File: config.mk
export PLATFORM = ihp-sg13g2
export DESIGN_NAME = ef_smsdac_sin
export DESIGN_NICKNAME = d
export VERILOG_FILES = /design/src/rtl/ef_smsdac_sin.sv
export SDC_FILE = /design/constraint.sdc
export NUM_CORES = 1
export LEC_CHECK = 0
export BUFFER_PORTS_ARGS = -buffer_cell sg13g2_buf_4
export CAP_MARGIN = 25
export CORE_AREA = 30 30 157 160
export DETAILED_ROUTE_END_ITERATION = 10
export DIE_AREA = 0 0 187 190
export GPL_TIMING_DRIVEN = 0
export PLACE_DENSITY = 0.59
export SLEW_MARGIN = 15
export SYNTH_ARGS = -nofsm -noshare
export SYNTH_HDL_FRONTEND = slang
export SYNTH_SLANG_ARGS = --single-unit
File: constraint.sdc
create_clock -name clk -period 1.9 [get_ports clk]
set_input_delay 0.095 -clock clk [delete_from_list [all_inputs] [get_ports clk]]
set_output_delay 0.095 -clock clk [all_outputs]
set_load 0.02 [all_outputs]
File: src/rtl/ef_smsdac_sin.sv
// Serial sample loader and playback FIFO feeding the segmented DAC d_in.
// Define EF_SMSDAC_SIN_MIDSCALE_EN to force d_out to midscale on underflow.
module ef_smsdac_sin #(
  parameter int unsigned DIV   = 16,
  parameter int unsigned DEPTH = 4
) (
  input  logic                     clk,
  input  logic                     rst,
  input  logic                     sck,
  input  logic                     cs_b,
  input  logic                     mosi,
  input  logic                     clr_flags,
  output logic [7:0]               d_out,
  output logic                     d_valid,
  output logic                     ovf,
  output logic                     unf,
  output logic [$clog2(DEPTH):0]   level
);

  localparam int unsigned AW = $clog2(DEPTH);
  localparam int unsigned LW = AW + 1;
  localparam int unsigned TW = $clog2(DIV);

  logic          sck_s1, sck_s2, sck_d;
  logic          cs_s1, cs_s2;
  logic          mosi_s1, mosi_s2;
  logic [7:0]    sr;
  logic [2:0]    bit_cnt;
  logic          push_pend;
  logic [TW-1:0] tmr;
  logic [AW-1:0] wptr, rptr;
  logic [7:0]    mem [DEPTH];

  logic          sck_rise;
  logic          strobe, full, empty, pop, push_ok, ovf_set, unf_set;
  logic [LW-1:0] level_nxt;

  // Two-flop synchronizers plus a delayed sck copy for edge detection
  always_ff @(posedge clk or posedge rst) begin
    if (rst) begin
      sck_s1  <= 1'b0;
      sck_s2  <= 1'b0;
      sck_d   <= 1'b0;
      cs_s1   <= 1'b1;
      cs_s2   <= 1'b1;
      mosi_s1 <= 1'b0;
      mosi_s2 <= 1'b0;
    end else begin
      sck_s1  <= sck;
      sck_s2  <= sck_s1;
      sck_d   <= sck_s2;
      cs_s1   <= cs_b;
      cs_s2   <= cs_s1;
      mosi_s1 <= mosi;
      mosi_s2 <= mosi_s1;
    end
  end

  assign sck_rise = sck_s2 & ~sck_d;

  // Receive shifter; a deasserted frame drops any partial byte
  always_ff @(posedge clk or posedge rst) begin
    if (rst) begin
      sr        <= 8'h00;
      bit_cnt   <= 3'd0;
      push_pend <= 1'b0;
    end else begin
      push_pend <= 1'b0;
      if (cs_s2) begin
        bit_cnt <= 3'd0;
      end else if (sck_rise) begin
        sr        <= {sr[6:0], mosi_s2};
        bit_cnt   <= bit_cnt + 3'd1;
        push_pend <= (bit_cnt == 3'd7);
      end
    end
  end

  always_ff @(posedge clk or posedge rst) begin
    if (rst) tmr <= '0;
    else     tmr <= strobe ? '0 : tmr + TW'(1);
  end

  always_comb begin
    strobe  = (tmr == TW'(DIV - 1));
    full    = (level == LW'(DEPTH));
    empty   = (level == '0);
    pop     = strobe & ~empty;
    push_ok = push_pend & (~full | pop);
    ovf_set = push_pend & full & ~pop;
    unf_set = strobe & empty;
    case ({push_ok, pop})
      2'b10:   level_nxt = level + LW'(1);
      2'b01:   level_nxt = level - LW'(1);
      default: level_nxt = level;
    endcase
  end

  // Storage has no reset; pointers and level define what is valid
  always_ff @(posedge clk) begin
    if (push_ok) mem[wptr] <= sr;
  end

  always_ff @(posedge clk or posedge rst) begin
    if (rst) begin
      wptr    <= '0;
      rptr    <= '0;
      level   <= '0;
      d_out   <= 8'h80;
      d_valid <= 1'b0;
      ovf     <= 1'b0;
      unf     <= 1'b0;
    end else begin
      level   <= level_nxt;
      d_valid <= pop;
      ovf     <= (ovf & ~clr_flags) | ovf_set;
      unf     <= (unf & ~clr_flags) | unf_set;
      if (push_ok) wptr <= wptr + AW'(1);
      if (pop) begin
        rptr  <= rptr + AW'(1);
        d_out <= mem[rptr];
      end
`ifdef EF_SMSDAC_SIN_MIDSCALE_EN
      else if (unf_set) begin
        d_out <= 8'h80;
      end
`endif
    end
  end

endmodule

After elaboration in Yosys (flattened, before gate mapping)
Memories as Yosys holds them, arrays and structs flattened. A register that Yosys moved wholly into a read port is not among the register bits. Index checks and enable logic that the tools add are counted.

Output and inout bits: 14. Register bits: 33. Memories kept: 1. Bits in writable memories: 32. Word-level logic and storage cells: 58.

Memory list: mem (depth 4, bits a word 8, rd ports 1, clocked after Yosys merged registers in 1, write ports 1, RTL line 32) `logic [7:0] mem [DEPTH];`.

Reductions and logical operators: 4. Add/subtract/negate cells: 6. Equal/unequal tests: 5. Bitwise operators: 17. Muxes and demuxes: 8.

Operators by type and width (count): 1-bit bitwise AND (8); 3-bit by 1-bit adder with 3-bit output, second input constant (2); 3-bit equality test, second input constant (2); 3-bit two-way mux (2); 1-bit NOT (6); 3-bit one-hot mux with 2 select lines (1); 2-bit by 1-bit adder with 2-bit output, second input constant (2); 4-bit by 1-bit adder with 4-bit output, second input constant (1); 4-bit equality test, second input constant (1); 1-bit two-way mux (4); 4-bit two-way mux (1); 2-bit nonzero test (2); 3-bit logical NOT (1); 1-bit OR (3); 3-bit by 1-bit subtractor with 3-bit output, second input constant (1); 2-bit by 1-bit equality test with 1-bit output, second input constant (1); 2-bit equality test, second input constant (1); 2-bit AND reduction (1).

Depth between registers and ports, before layout
Gate-level depths: netlist of run 1.

Word-level depth: 7. Gate-level depth with buffers: 7. Gate-level depth less buffers: 4.

Least setup slack after synthesis of run 1
OpenSTA, ideal clock, no wires.

Path type: reg-to-reg. Start: register tmr[0]. End: memory mem[3][0]. Path slack: 795 ps. Cell stages (with the launch flop): 8. Required time: 1778 ps. Library setup time: 122 ps. Arrival: 983 ps. Path through: dfrbpq_1 nand4_1 buf_4 nand3_1 buf_4 and4_1 buf_8 mux2_1.

Cells in the longest elaborated chain, start to end: 6.

RTL lines: start: declaration (RTL line 30) `logic [TW-1:0] tmr;`; start signal: assignment (RTL line 81) `else tmr <= strobe ? '0 : tmr + TW'(1);`; 4-bit equality test (RTL line 85) `strobe = (tmr == TW'(DIV - 1));`; 1-bit bitwise AND (RTL line 88) `pop = strobe & ~empty;`; 1-bit OR (RTL line 89) `push_ok = push_pend & (~full | pop);`; 1-bit bitwise AND (RTL line 89); 1-bit two-way mux (RTL line 101) `if (push_ok) mem[wptr] <= sr;`; 1-bit two-way mux (not written as such) (RTL line 101); end: declaration (RTL line 32).

Every way passes these cells.

Worst setup path in the final report of run 1
Start: register tmr[0]. End: register d_out[3], read port of mem.

Cells in the longest elaborated chain, start to end: 2.

RTL lines: 4-bit equality test (RTL line 85); 1-bit bitwise AND (RTL line 88); net pop (RTL line 35) `logic strobe, full, empty, pop, push_ok, ovf_set, unf_set;`; end: declaration (RTL line 13) `output logic [7:0] d_out,`.

The timed path passes the listed nets, and every way through them passes these cells. A chain may end at the register's enable or synchronous reset.

==> impl_metrics.py, run 1 <==
metrics = {
    "outcome": {
        "status": "finished, violations left",
        "violations": "fanout limit",
    },
    "sta": {
        "skew_ns": 0.008057,
        "fin_crit_sh_pct": 77.80,
        "worst_slack_ns": 0.4218,
        "grt_setup_unrepaired": "false",
        "fmax_ghz": 0.6765,
        "hold_violations": 0,
        "post-route-min-period_ns": 1.478,
        "relSlewSlack_pct": 83.00,
        "drv_fanout": 1,
        "tns_ns": 0,
        "setup_viol": 0,
        "drv_slew": 0,
        "tightest_slew_ns": 0.4262,
    },
    "final_layout": {
        "fillers": 944,
        "syn2layout_area_growth_pct": 19.76,
        "regArea_mm2": 0.003576,
        "fin_nets": 301,
        "multi_input_comb_area_mm2": 0.001771,
        "antenna_cells": 0,
        "drive_above_1_share_pct": 16.00,
        "fin_util_pct": 40.85,
    },
    "floorplanning": {
        "die_x_um": 187,
        "core_mm2": 0.01629,
        "rows": 34,
        "start_util_pct": 34.11,
        "fp.dieH_um": 190,
        "die-area_mm2": 0.03553,
        "taps": 0,
        "ioPinCount": 20,
    },
    "detailed_routing": {
        "antenna_left": 0,
        "wl_um": 7868,
        "wire_per_inst_um": 26.23,
        "wl_metal3_um": 3561,
        "vias": 1748,
        "metal2Wirelength_um": 4234,
        "via_per_inst": 5.827,
        "metal4_length_um": 72,
        "firstDrtPassIters": 4,
        "drt_iter0_drc": 81,
        "route.detailed.drc": 0,
    },
    "setup_path": {
        "worstSetupStartpoint": "tmr[0]",
        "worstPathRequired_ns": 2.11,
        "worst_setup_path_start_kind": "flop",
        "arrival_ns": 1.69,
        "cp_max_fo": 8,
        "worstReg2RegStart": "tmr[0]",
        "crit_path_end_kind": "flop",
        "worstSetupPathType": "reg2reg",
    },
    "global_routing": {
        "metal4_usage_pct": 0,
        "track_usage_pct": 3.317,
        "grt_pass1_vias": 1886,
        "top_usage_layer": "Metal2",
        "grt_max_degree": 17,
        "grt_remaining_overflow": 0,
        "antenna_found_initial": 0,
        "grtUsagemetal2_pct": 8.099,
        "grt_pass1_wl_um": 12720,
        "metal3_usage_pct": 5.420,
    },
    "power_and_ir_drop": {
        "sw_frac_of_total_pct": 15.00,
        "seq_power_share_pct": 66.4,
        "p_sw_uw": 505.7,
        "power.leakage_nw": 646.1,
        "power.clock.fraction_pct": 31.2,
        "internal_power_mw": 2.865,
        "ir_drop_v": 0.004735,
        "p_comb_share_pct": 2.4,
        "p_per_area_mw_per_mm2": 506.7,
    },
    "clock_tree": {
        "cts_tree": "built",
        "clk_path_buf_depth": 2,
        "postCtsResizedCells": 0,
        "clock_latency_ns": 0.33,
        "clk_pin_slew_ns": 0.03,
        "cts_sinks": 73,
        "numCtsBuffers": 17,
        "cts-htree-levels": 4,
        "root_buffer": "buf_4",
    },
    "hold_path": {
        "hold_class": "in2async",
    },
    "synth": {
        "postSynthAreaPerCell_um2": 26.71,
        "yosysSeqAreaShare_pct": 64.37,
        "ys_warn_count": 1,
        "synth-main-ff-cell": "dfrbpq_1",
        "syn_inst": 208,
        "synth_compound_area_share_pct": 1.502,
        "synth_comb_area_leader": "multiplexers",
        "syn_area_mm2": 0.005556,
        "synthMuxAreaShare_pct": 20.84,
        "synth-simple-area-share_pct": 6.662,
        "ys_types": 26,
        "synth-seq-cells": 73,
        "synth_xor_area_share_pct": 2.874,
    },
    "placed_design": {
        "gp_congestion": 0.4829,
        "portBuffers": 19,
        "dp_slack_ns": 0.4061,
        "hpwl_um": 5464,
    },
    "run": {
        "maxCapViolCount": 0,
    },
}
==> cells in the final DEF (no fill, tap or decap) <==
cell type / count
xnor2_1: 7
nand3_1: 5
or3_1: 1
nor3_1: 2
nand2_1: 5
xor2_1: 4
and4_2: 1
nor2b_1: 4
and4_1: 1
inv_1: 15
dlygate4sd3_1: 4
buf_1: 16
o21ai_1: 3
and2_1: 6
a221oi_1: 2
dfrbpq_1: 73
tiehi: 32
buf_4: 27
mux2_1: 47
nand2b_1: 3
or3_2: 1
nand4_1: 4
nor2_1: 7
buf_2: 2
buf_8: 17
mux4_1: 8
a21oi_1: 3
==> sequential cells by signal (all words and copies together), names as in the netlist <==
name       flops
mem           32
d_out          8
sr             8
tmr            4
bit_cnt        3
level          3
rptr           2
wptr           2
cs_s1          1
cs_s2          1
d_valid        1
mosi_s1        1
mosi_s2        1
ovf            1
push_pend      1
sck_d          1
sck_s1         1
sck_s2         1
unf            1
==> per-layer routing <==
metal / part of all wire (%) / vias to the layer above
Metal1: - / 947
Metal4: 0.92 / 0
Metal5: 0 / -
Metal3: 45 / 21
Metal2: 54 / 780
==> critical path, stage by stage (launching register included) <==
cell,delay [ns]
dfrbpq_1,0.23
nand4_1,0.14
buf_4,0.11
buf_1,0.12
nor2_1,0.15
buf_2,0.13
buf_1,0.25
mux2_1,0.23
==> timing repair <==
item | 4_1_cts | 5_1_grt
hold buffers | 4 | 0
setup buffers | 0 | 0
endpoints found under the hold margin | 5 | 0
==> Yosys cell counts, types with 2 or more instances <==
library cell   n  area share [%]
a221oi_1       2            0.52
buf_4          7             1.8
nand2b_1       3            0.49
nor3_1         2            0.33
and2_1         6            0.98
nor2b_1        4            0.65
dfrbpq_1      73              64
buf_1          2            0.26
nor2_1         7            0.91
a21oi_1        3            0.49
o21ai_1        3            0.49
buf_2          2            0.33
xnor2_1        7             1.8
nand3_1        5            0.82
inv_1          8            0.78
nand2_1        5            0.65
mux2_1        47              15
nand4_1        4            0.78
xor2_1         4             1.0
mux4_1         8             5.5
==> cells by family (layout without fill, tap and decap cells) <==
kind of cell | after synthesis | count (layout)
DFF | 73 | 73
muxes | 55 | 55
and+or+nand+nor | 40 | 40
buffers and inverters | 20 | 81
xor gates and xnor gates | 11 | 11
AOI/OAI and AO/OA | 8 | 8
other | 1 | 32
==> per-stage QoR <==
step	area, µm²	hold slack, ns	power, mW	cells
floorplan	5781	0.1272	2.294	239
global placement	6056	0.1844	2.333	258
detailed placement	6158	0.1842	2.337	272
CTS	6653	0.1742	3.396	300
global route	6653	0.1889	3.473	300
finish	6653	0.1777	3.372	300
==> path summary, 6_finish.rpt <==
path                         endpoint  slack, ns  cells past startpoint
hold / removal             bit_cnt[2]       0.18                      3
hold reg to reg                sck_s2       0.19                      0
setup reg to reg             d_out[3]       0.42                      7
max in group asynchronous    d_out[6]       1.29                      4
setup / recovery             d_out[3]       0.42                      7
min in group clk               sck_s2       0.19                      0
==> power by group through the flow <==
stage | registers (mW) | logic (mW) | clock network, mW
floorplan | 2.24 | 0.0558 | 0
global placement | 2.26 | 0.0693 | 0
detailed placement | 2.26 | 0.0744 | 0
CTS | 2.24 | 0.0807 | 1.07
global route | 2.25 | 0.0915 | 1.13
finish | 2.24 | 0.0797 | 1.05
==> final cells by class <==
class | instances | area share (%)
Inverter | 8 | 0.6545
Sequential cell | 73 | 53.75
Multi-Input combinational cell | 114 | 26.62
Buffer | 12 | 2.373
Clock buffer | 17 | 5.890
Timing Repair Buffer | 37 | 6.654
Clock inverter | 7 | 0.5727
Tie cell | 32 | 3.491
(Power assumes the default switching activity.)
==> inputs of run 2 (changes only) <==
ABC_AREA = 1   (was unset)
CORE_AREA = 30 30 159 162   (was 30 30 157 160)
DIE_AREA = 0 0 189 192   (was 0 0 187 190)
PLACE_DENSITY = 0.61   (was 0.59)
clock period = 1.2 ns   (was 1.9 ns; I/O delays follow)
==> run 2 against run 1 <==
Compared with the run above: the run still ends with fanout limit unresolved; routed wire length rose by 18%; final cell count is 40% higher; clock skew decreased by 0.0036 ns; critical path type unchanged; largest cell class unchanged.
==> impl_metrics.py, run 2 <==
metrics = {
    "clock_tree": {
        "root_buffer": "buf_4",
        "clk_pin_slew_ns": 0.04,
        "numCtsBuffers": 17,
        "cts_tree": "built",
        "clk_path_buf_depth": 2,
        "cts-htree-levels": 4,
        "cts_sinks": 73,
        "clock_latency_ns": 0.33,
    },
    "power_and_ir_drop": {
        "p_total_mw": 5.214,
        "ir_drop_v": 0.005429,
        "p_per_area_mw_per_mm2": 732.5,
        "power.leakage_nw": 631.1,
    },
    "synth": {
        "synth_top_cell_area_share_pct": 62.77,
        "synth-main-ff-cell": "dfrbpq_1",
        "ys_warn_count": 1,
        "yosysSeqAreaShare_pct": 62.77,
        "yosys.area.top_type": "dfrbpq_1",
        "yosys-top-cells-area": "dfrbpq_1 (63%), o21ai_1 (11%), nand2_1 (6.9%)",
        "synth-seq-cells": 73,
        "syn_inst": 307,
        "synth_most_common_cell": "dfrbpq_1",
        "postSynthAreaPerCell_um2": 18.56,
        "synth_commonest_cells": "dfrbpq_1 (73), o21ai_1 (69), nand2_1 (54)",
        "syn_area_mm2": 0.005697,
        "ys_types": 24,
    },
    "setup_path": {
        "crit_path_end_kind": "flop",
        "r2r-end": "mem[1][6]",
        "worstPathRequired_ns": 1.40,
        "path_buf_inv": 4,
        "rr_worst_depth": 10,
        "r2r_setup_slack_ns": 0.003,
        "crit_chain": "nand2_2 > nor2_2 > nand2_2 > a21oi_2 > buf_2 > nand3_1 > buf_8 > buf_16 > buf_16 > o21ai_1",
        "endpoint": "mem[1][6]",
        "worstSetupPathType": "reg2reg",
        "cp_num_cells": 10,
        "worstSetupStartpoint": "tmr[0]",
        "worstReg2RegStart": "tmr[0]",
        "crit_slowest_cell": "dfrbpq_2",
        "cp_top_family": "buffers and inverters",
        "worst_setup_path_start_kind": "flop",
        "cp_max_fo": 8,
        "slowest_delay_ns": 0.19,
        "arrival_ns": 1.40,
    },
    "outcome": {
        "violations": "fanout limit",
        "status": "finished, violations left",
    },
    "final_layout": {
        "fillers": 999,
        "final_area_mm2": 0.007118,
        "syn2layout_area_growth_pct": 24.94,
        "largest_register_ffs": 32,
        "drive_above_1_share_pct": 15.48,
        "top_regs": "mem x32, d_out x8, sr x8",
        "mostFrequentLayoutCells": "dfrbpq_1 (71), o21ai_1 (69), nand2_1 (54)",
        "final_common_cell": "dfrbpq_1",
        "regMostFlops": "mem",
        "antenna_cells": 0,
        "fin_nets": 421,
    },
    "global_routing": {
        "antenna_found_initial": 0,
        "grt_pass1_vias": 2413,
        "grt_pass1_wl_um": 14780,
        "grt_max_degree": 17,
        "grt_remaining_overflow": 0,
        "track_usage_pct": 3.690,
    },
    "placed_design": {
        "portBuffers": 19,
        "place_area_mm2": 0.006329,
        "gp_congestion": 0.4802,
        "hpwl_um": 6787,
    },
    "floorplanning": {
        "fp.dieH_um": 192,
        "rows": 34,
        "start_util_pct": 34.46,
        "taps": 0,
        "ioPinCount": 20,
        "die_x_um": 189,
        "core_mm2": 0.01653,
        "die-area_mm2": 0.03629,
    },
    "sta": {
        "setup_viol": 0,
        "drv_slew": 0,
        "post-route-min-period_ns": 1.197,
        "hold_violations": 0,
        "relSlewSlack_pct": 90.53,
        "grt_setup_unrepaired": "true",
        "skew_ns": 0.004456,
        "tightest_slew_ns": 0.2374,
        "fmax_ghz": 0.8355,
        "fin_crit_sh_pct": 99.75,
        "drv_fanout": 1,
        "tns_ns": 0,
    },
    "detailed_routing": {
        "wire_per_inst_um": 22.14,
        "antenna_left": 0,
        "route.detailed.drc": 0,
        "drt_iter0_drc": 82,
        "wl_um": 9300,
        "via_per_inst": 5.393,
        "firstDrtPassIters": 4,
        "vias": 2265,
    },
    "run": {
        "maxCapViolCount": 0,
    },
    "hold_path": {
        "worstHoldStart": "cs_s1",
        "hold_class": "reg2reg",
    },
}
run 2: cell count changes in the layout (fill, tap and decap cells not counted), moves of 5 or more:
cell and delta:
and2_1 -6, nand3_1 +5, nor2_1 +5, buf_16 +5
buf_1 +15, mux4_1 -8, o21ai_1 +66, inv_1 +27
mux2_1 -39, nand2_1 +49, a21oi_1 +7
run 2: through the flow:
step	hold WS (ns)	util (%)	setup WS, ns	instances
floorplan	0.09223	-	0.1834	338
global placement	0.1522	37.49	-0.1599	357
detailed placement	0.1521	38.28	-0.1523	375
CTS	0.1797	41.70	-0.01750	407
global route	0.1727	43.05	-0.06621	420
finish	0.1929	43.05	0.003056	420
run 2: cell type report:
cell class              instances  area, µm²  share of cell area [%]
plain buffers                  14      257.6                   3.620
clock buffers                  17      391.9                   5.506
clock inverters                 7      38.10                  0.5353
inverters                      36      197.8                   2.778
multi-input cells             183       1687                   23.71
flip-flops and latches         73       3580                   50.29
tie cells                      32      232.2                   3.263
repair buffers                 58      733.0                   10.30
run 2: how the worst min path moves through the flow:
stage	to	slack, ns	cells past startpoint
floorplan	mosi_s1	0.09	0
global placement	sck_s1	0.15	1
detailed placement	sck_s1	0.15	1
CTS	sck_s1	0.18	2
global route	sck_s1	0.17	2
finish	cs_s2	0.19	0
run 2: report_power, final:
group / internal (mW) / switching, mW
Combinational: 0.0429 / 0.110
Sequential: 3.37 / 0.0181
Clock: 1.02 / 0.649
run 2: routing by layer:
| layer | GRT usage [%] | routed length [µm] | vias up |
|---|---|---|---|
| Metal1 | - | - | 1248 |
| Metal5 | 0 | 0 | - |
| Metal2 | 9.338 | 5083 | 995 |
| Metal3 | 5.831 | 4125 | 22 |
| Metal4 | 0 | 91 | 0 |
run 2: logic make-up after synthesis:
kind of cell              after synthesis  share of synthesized area [%]
AOI/OAI and AO/OA                      80                          12.83
and+or+nand+nor                        87                          12.01
buffers and inverters                  50                          7.675
DFF                                    73                          62.77
xor gates and xnor gates                8                          2.038
other                                   1                         0.1274
muxes                                   8                          2.548
run 2: repair_timing:
| item | 4_1_cts | 5_1_grt |
|---|---|---|
| hold buffers | 4 | 0 |
| endpoints found under the setup margin | 27 | 36 |
| setup buffers | 4 | 13 |
| pin swaps | 3 | 8 |
| hold endpoints to repair | 5 | 0 |
| resized for setup | 10 | 14 |
run 2: worst reg2reg max path, stage delays in order (launching register included):
cell and delay, ns:
dfrbpq_2 0.19, nand2_2 0.07, nor2_2 0.08, nand2_2 0.06
a21oi_2 0.11, buf_2 0.11, nand3_1 0.10, buf_8 0.11
buf_16 0.07, buf_16 0.07, o21ai_1 0.09
==> inputs of run 3 (changes only) <==
--- a/config.mk
+++ b/config.mk
@@ -7,13 +7,14 @@
 export LEC_CHECK = 0
 export ABC_AREA = 1
-export BUFFER_PORTS_ARGS = -buffer_cell sg13g2_buf_4
 export CAP_MARGIN = 25
 export CORE_AREA = 30 30 159 162
 export DETAILED_ROUTE_END_ITERATION = 10
 export DIE_AREA = 0 0 189 192
+export DONT_BUFFER_PORTS = 1
 export GPL_TIMING_DRIVEN = 0
-export PLACE_DENSITY = 0.61
+export PLACE_DENSITY = 0.59
 export SLEW_MARGIN = 15
 export SYNTH_ARGS = -nofsm -noshare
 export SYNTH_HDL_FRONTEND = slang
 export SYNTH_SLANG_ARGS = --single-unit
+export TNS_END_PERCENT = 20
==> constraint.sdc (replaced) <==
create_clock -name clk -period 1.2 [get_ports clk]
set_input_delay 0.18 -clock clk [delete_from_list [all_inputs] [get_ports clk]]
set_output_delay 0.18 -clock clk [all_outputs]
set_load 0.02 [all_outputs]
==> run 3 against run 2 <==
Compared with the run above: the run still ends with fanout limit unresolved; total power shrank 0.11%; final cell count shrank 5.2%; worst hold slack is essentially flat; critical path depth fell by 1; global-route usage down 0.10 points; clock-buffer cell count unchanged; die area did not move; routed wire length is 2.3% lower; first-iteration DRC count decreased by 13%; largest power group unchanged.
==> impl_metrics.py, run 3 (same netlist as run 2, synthesis figures left out) <==
metrics = {
    "outcome": {
        "status": "finished, violations left",
        "violations": "fanout limit",
    },
    "placed_design": {
        "portBuffers": 0,
        "place_area_mm2": 0.006053,
        "hpwl_um": 6667,
        "gp_congestion": 0.4848,
    },
    "hold_path": {
        "hold_class": "reg2reg",
        "hold_path_depth": 0,
        "worstHoldStart": "cs_s1",
        "min_to": "cs_s2",
    },
    "clock_tree": {
        "numCtsBuffers": 17,
        "clock_latency_ns": 0.33,
        "cts_tree": "built",
        "cts-htree-levels": 4,
        "clk_path_buf_depth": 2,
        "clk_pin_slew_ns": 0.03,
        "cts_sinks": 73,
        "root_buffer": "buf_4",
    },
    "final_layout": {
        "mostFrequentLayoutCells": "o21ai_1 (69), dfrbpq_1 (68), nand2_1 (54)",
        "syn2layout_area_growth_pct": 20.03,
        "final_area_mm2": 0.006838,
        "regMostFlops": "mem",
        "largest_register_ffs": 32,
        "fin_nets": 399,
        "drive_above_1_share_pct": 12.81,
        "final_common_cell": "o21ai_1",
        "antenna_cells": 0,
        "top_regs": "mem x32, d_out x8, sr x8",
    },
    "setup_path": {
        "crit_path_end_kind": "flop",
        "cp_num_cells": 9,
        "r2r_setup_slack_ns": 0.07,
        "worstPathRequired_ns": 1.40,
        "crit_slowest_cell": "dfrbpq_2",
        "worstReg2RegStart": "tmr[0]",
        "rr_worst_depth": 9,
        "worstSetupStartpoint": "tmr[0]",
        "cp_top_family": "simple AND/OR/NAND/NOR gates",
        "crit_chain": "nand2_2 > nor2_2 > nand2_2 > a21oi_2 > nand3_1 > buf_8 > buf_16 > buf_16 > o21ai_1",
        "path_buf_inv": 3,
        "cp_max_fo": 8,
        "r2r-end": "mem[2][3]",
        "slowest_delay_ns": 0.19,
        "worst_setup_path_start_kind": "flop",
        "worstSetupPathType": "reg2reg",
        "arrival_ns": 1.32,
    },
    "floorplanning": {
        "ioPinCount": 20,
        "core_mm2": 0.01653,
        "start_util_pct": 34.46,
        "rows": 34,
        "taps": 0,
        "die_x_um": 189,
        "die-area_mm2": 0.03629,
        "fp.dieH_um": 192,
    },
    "global_routing": {
        "grt_remaining_overflow": 0,
        "grtUsagemetal2_pct": 8.252,
        "grt_pass1_vias": 2342,
        "top_usage_layer": "Metal2",
        "metal4_usage_pct": 0,
        "grt_max_degree": 17,
        "metal3_usage_pct": 6.304,
        "track_usage_pct": 3.588,
        "antenna_found_initial": 0,
        "grt_pass1_wl_um": 14700,
    },
    "power_and_ir_drop": {
        "power.leakage_nw": 647.7,
        "p_per_area_mw_per_mm2": 761.6,
        "ir_drop_v": 0.005420,
    },
    "sta": {
        "drv_slew": 0,
        "setup_viol": 0,
        "drv_fanout": 1,
        "relSlewSlack_pct": 90.15,
        "holdWs_ns": 0.1930,
        "post-route-min-period_ns": 1.127,
        "skew_ns": 0.005295,
        "tightest_slew_ns": 0.2469,
        "hold_violations": 0,
        "grt_setup_unrepaired": "true",
        "fin_crit_sh_pct": 93.94,
        "fmax_ghz": 0.8871,
    },
    "detailed_routing": {
        "firstDrtPassIters": 4,
        "antenna_left": 0,
        "route.detailed.drc": 0,
        "wl_um": 9087,
        "wire_per_inst_um": 22.83,
        "vias": 2202,
        "via_per_inst": 5.533,
        "drt_iter0_drc": 71,
    },
    "run": {
        "maxCapViolCount": 0,
    },
}
## run 3: cell types whose count changed in the layout (fill, tap and decap cells not counted), moves of 2 or more
cell	before	now
inv_2	1	3
dfrbpq_2	2	5
buf_4	24	4
buf_1	31	28
dfrbpq_1	71	68
inv_1	42	40
## run 3: worst max path at each step
stage                       endpoint  slack, ns
after floorplan           bit_cnt[0]        0.1
after global placement      d_out[2]      -0.22
after detailed placement   mem[1][7]      -0.26
after CTS                  mem[1][1]      0.008
after global routing       mem[1][0]      -0.04
final                      mem[2][3]       0.07
## run 3: power breakdown
group / internal (mW) / switching [mW]
Sequential: 3.37 / 0.0200
Combinational: 0.0337 / 0.107
Clock: 1.02 / 0.653
## run 3: metal layers
layer,up-vias,routed length [µm]
Metal1,1203,-
Metal2,985,4660
Metal3,14,4388
Metal4,0,38
Metal5,-,0
## run 3: final cells by class
cell class,count,area [µm²]
Sequential cell,73,3585
Timing Repair Buffer,36,444.5
Clock inverter,7,38.10
Fill cell,983,9694
Clock buffer,17,391.9
Tie cell,32,232.2
Multi-Input combinational cell,183,1687
Inverter,36,201.4
Buffer,14,257.6
## run 3: per-stage QoR
| stage | TNS, ns | setup WS (ns) | std cells | power, mW | util, % |
|---|---|---|---|---|---|
| after floorplan | 0 | 0.09785 | 338 | 3.511 | - |
| after global placement | -8.418 | -0.2216 | 338 | 3.552 | 35.82 |
| after detailed placement | -5.217 | -0.2569 | 356 | 3.561 | 36.61 |
| after CTS | 0 | 0.007746 | 389 | 5.265 | 40.11 |
| after global routing | -0.4428 | -0.03907 | 398 | 5.389 | 41.36 |
| final | 0 | 0.07271 | 398 | 5.208 | 41.36 |
## run 3: repair_timing
item	CTS	global route
setup endpoints to repair	31	37
pin swaps	2	8
hold buffers	4	0
setup buffers	5	9
endpoints found under the hold margin	5	0
cloned	0	0
resized for setup	13	20
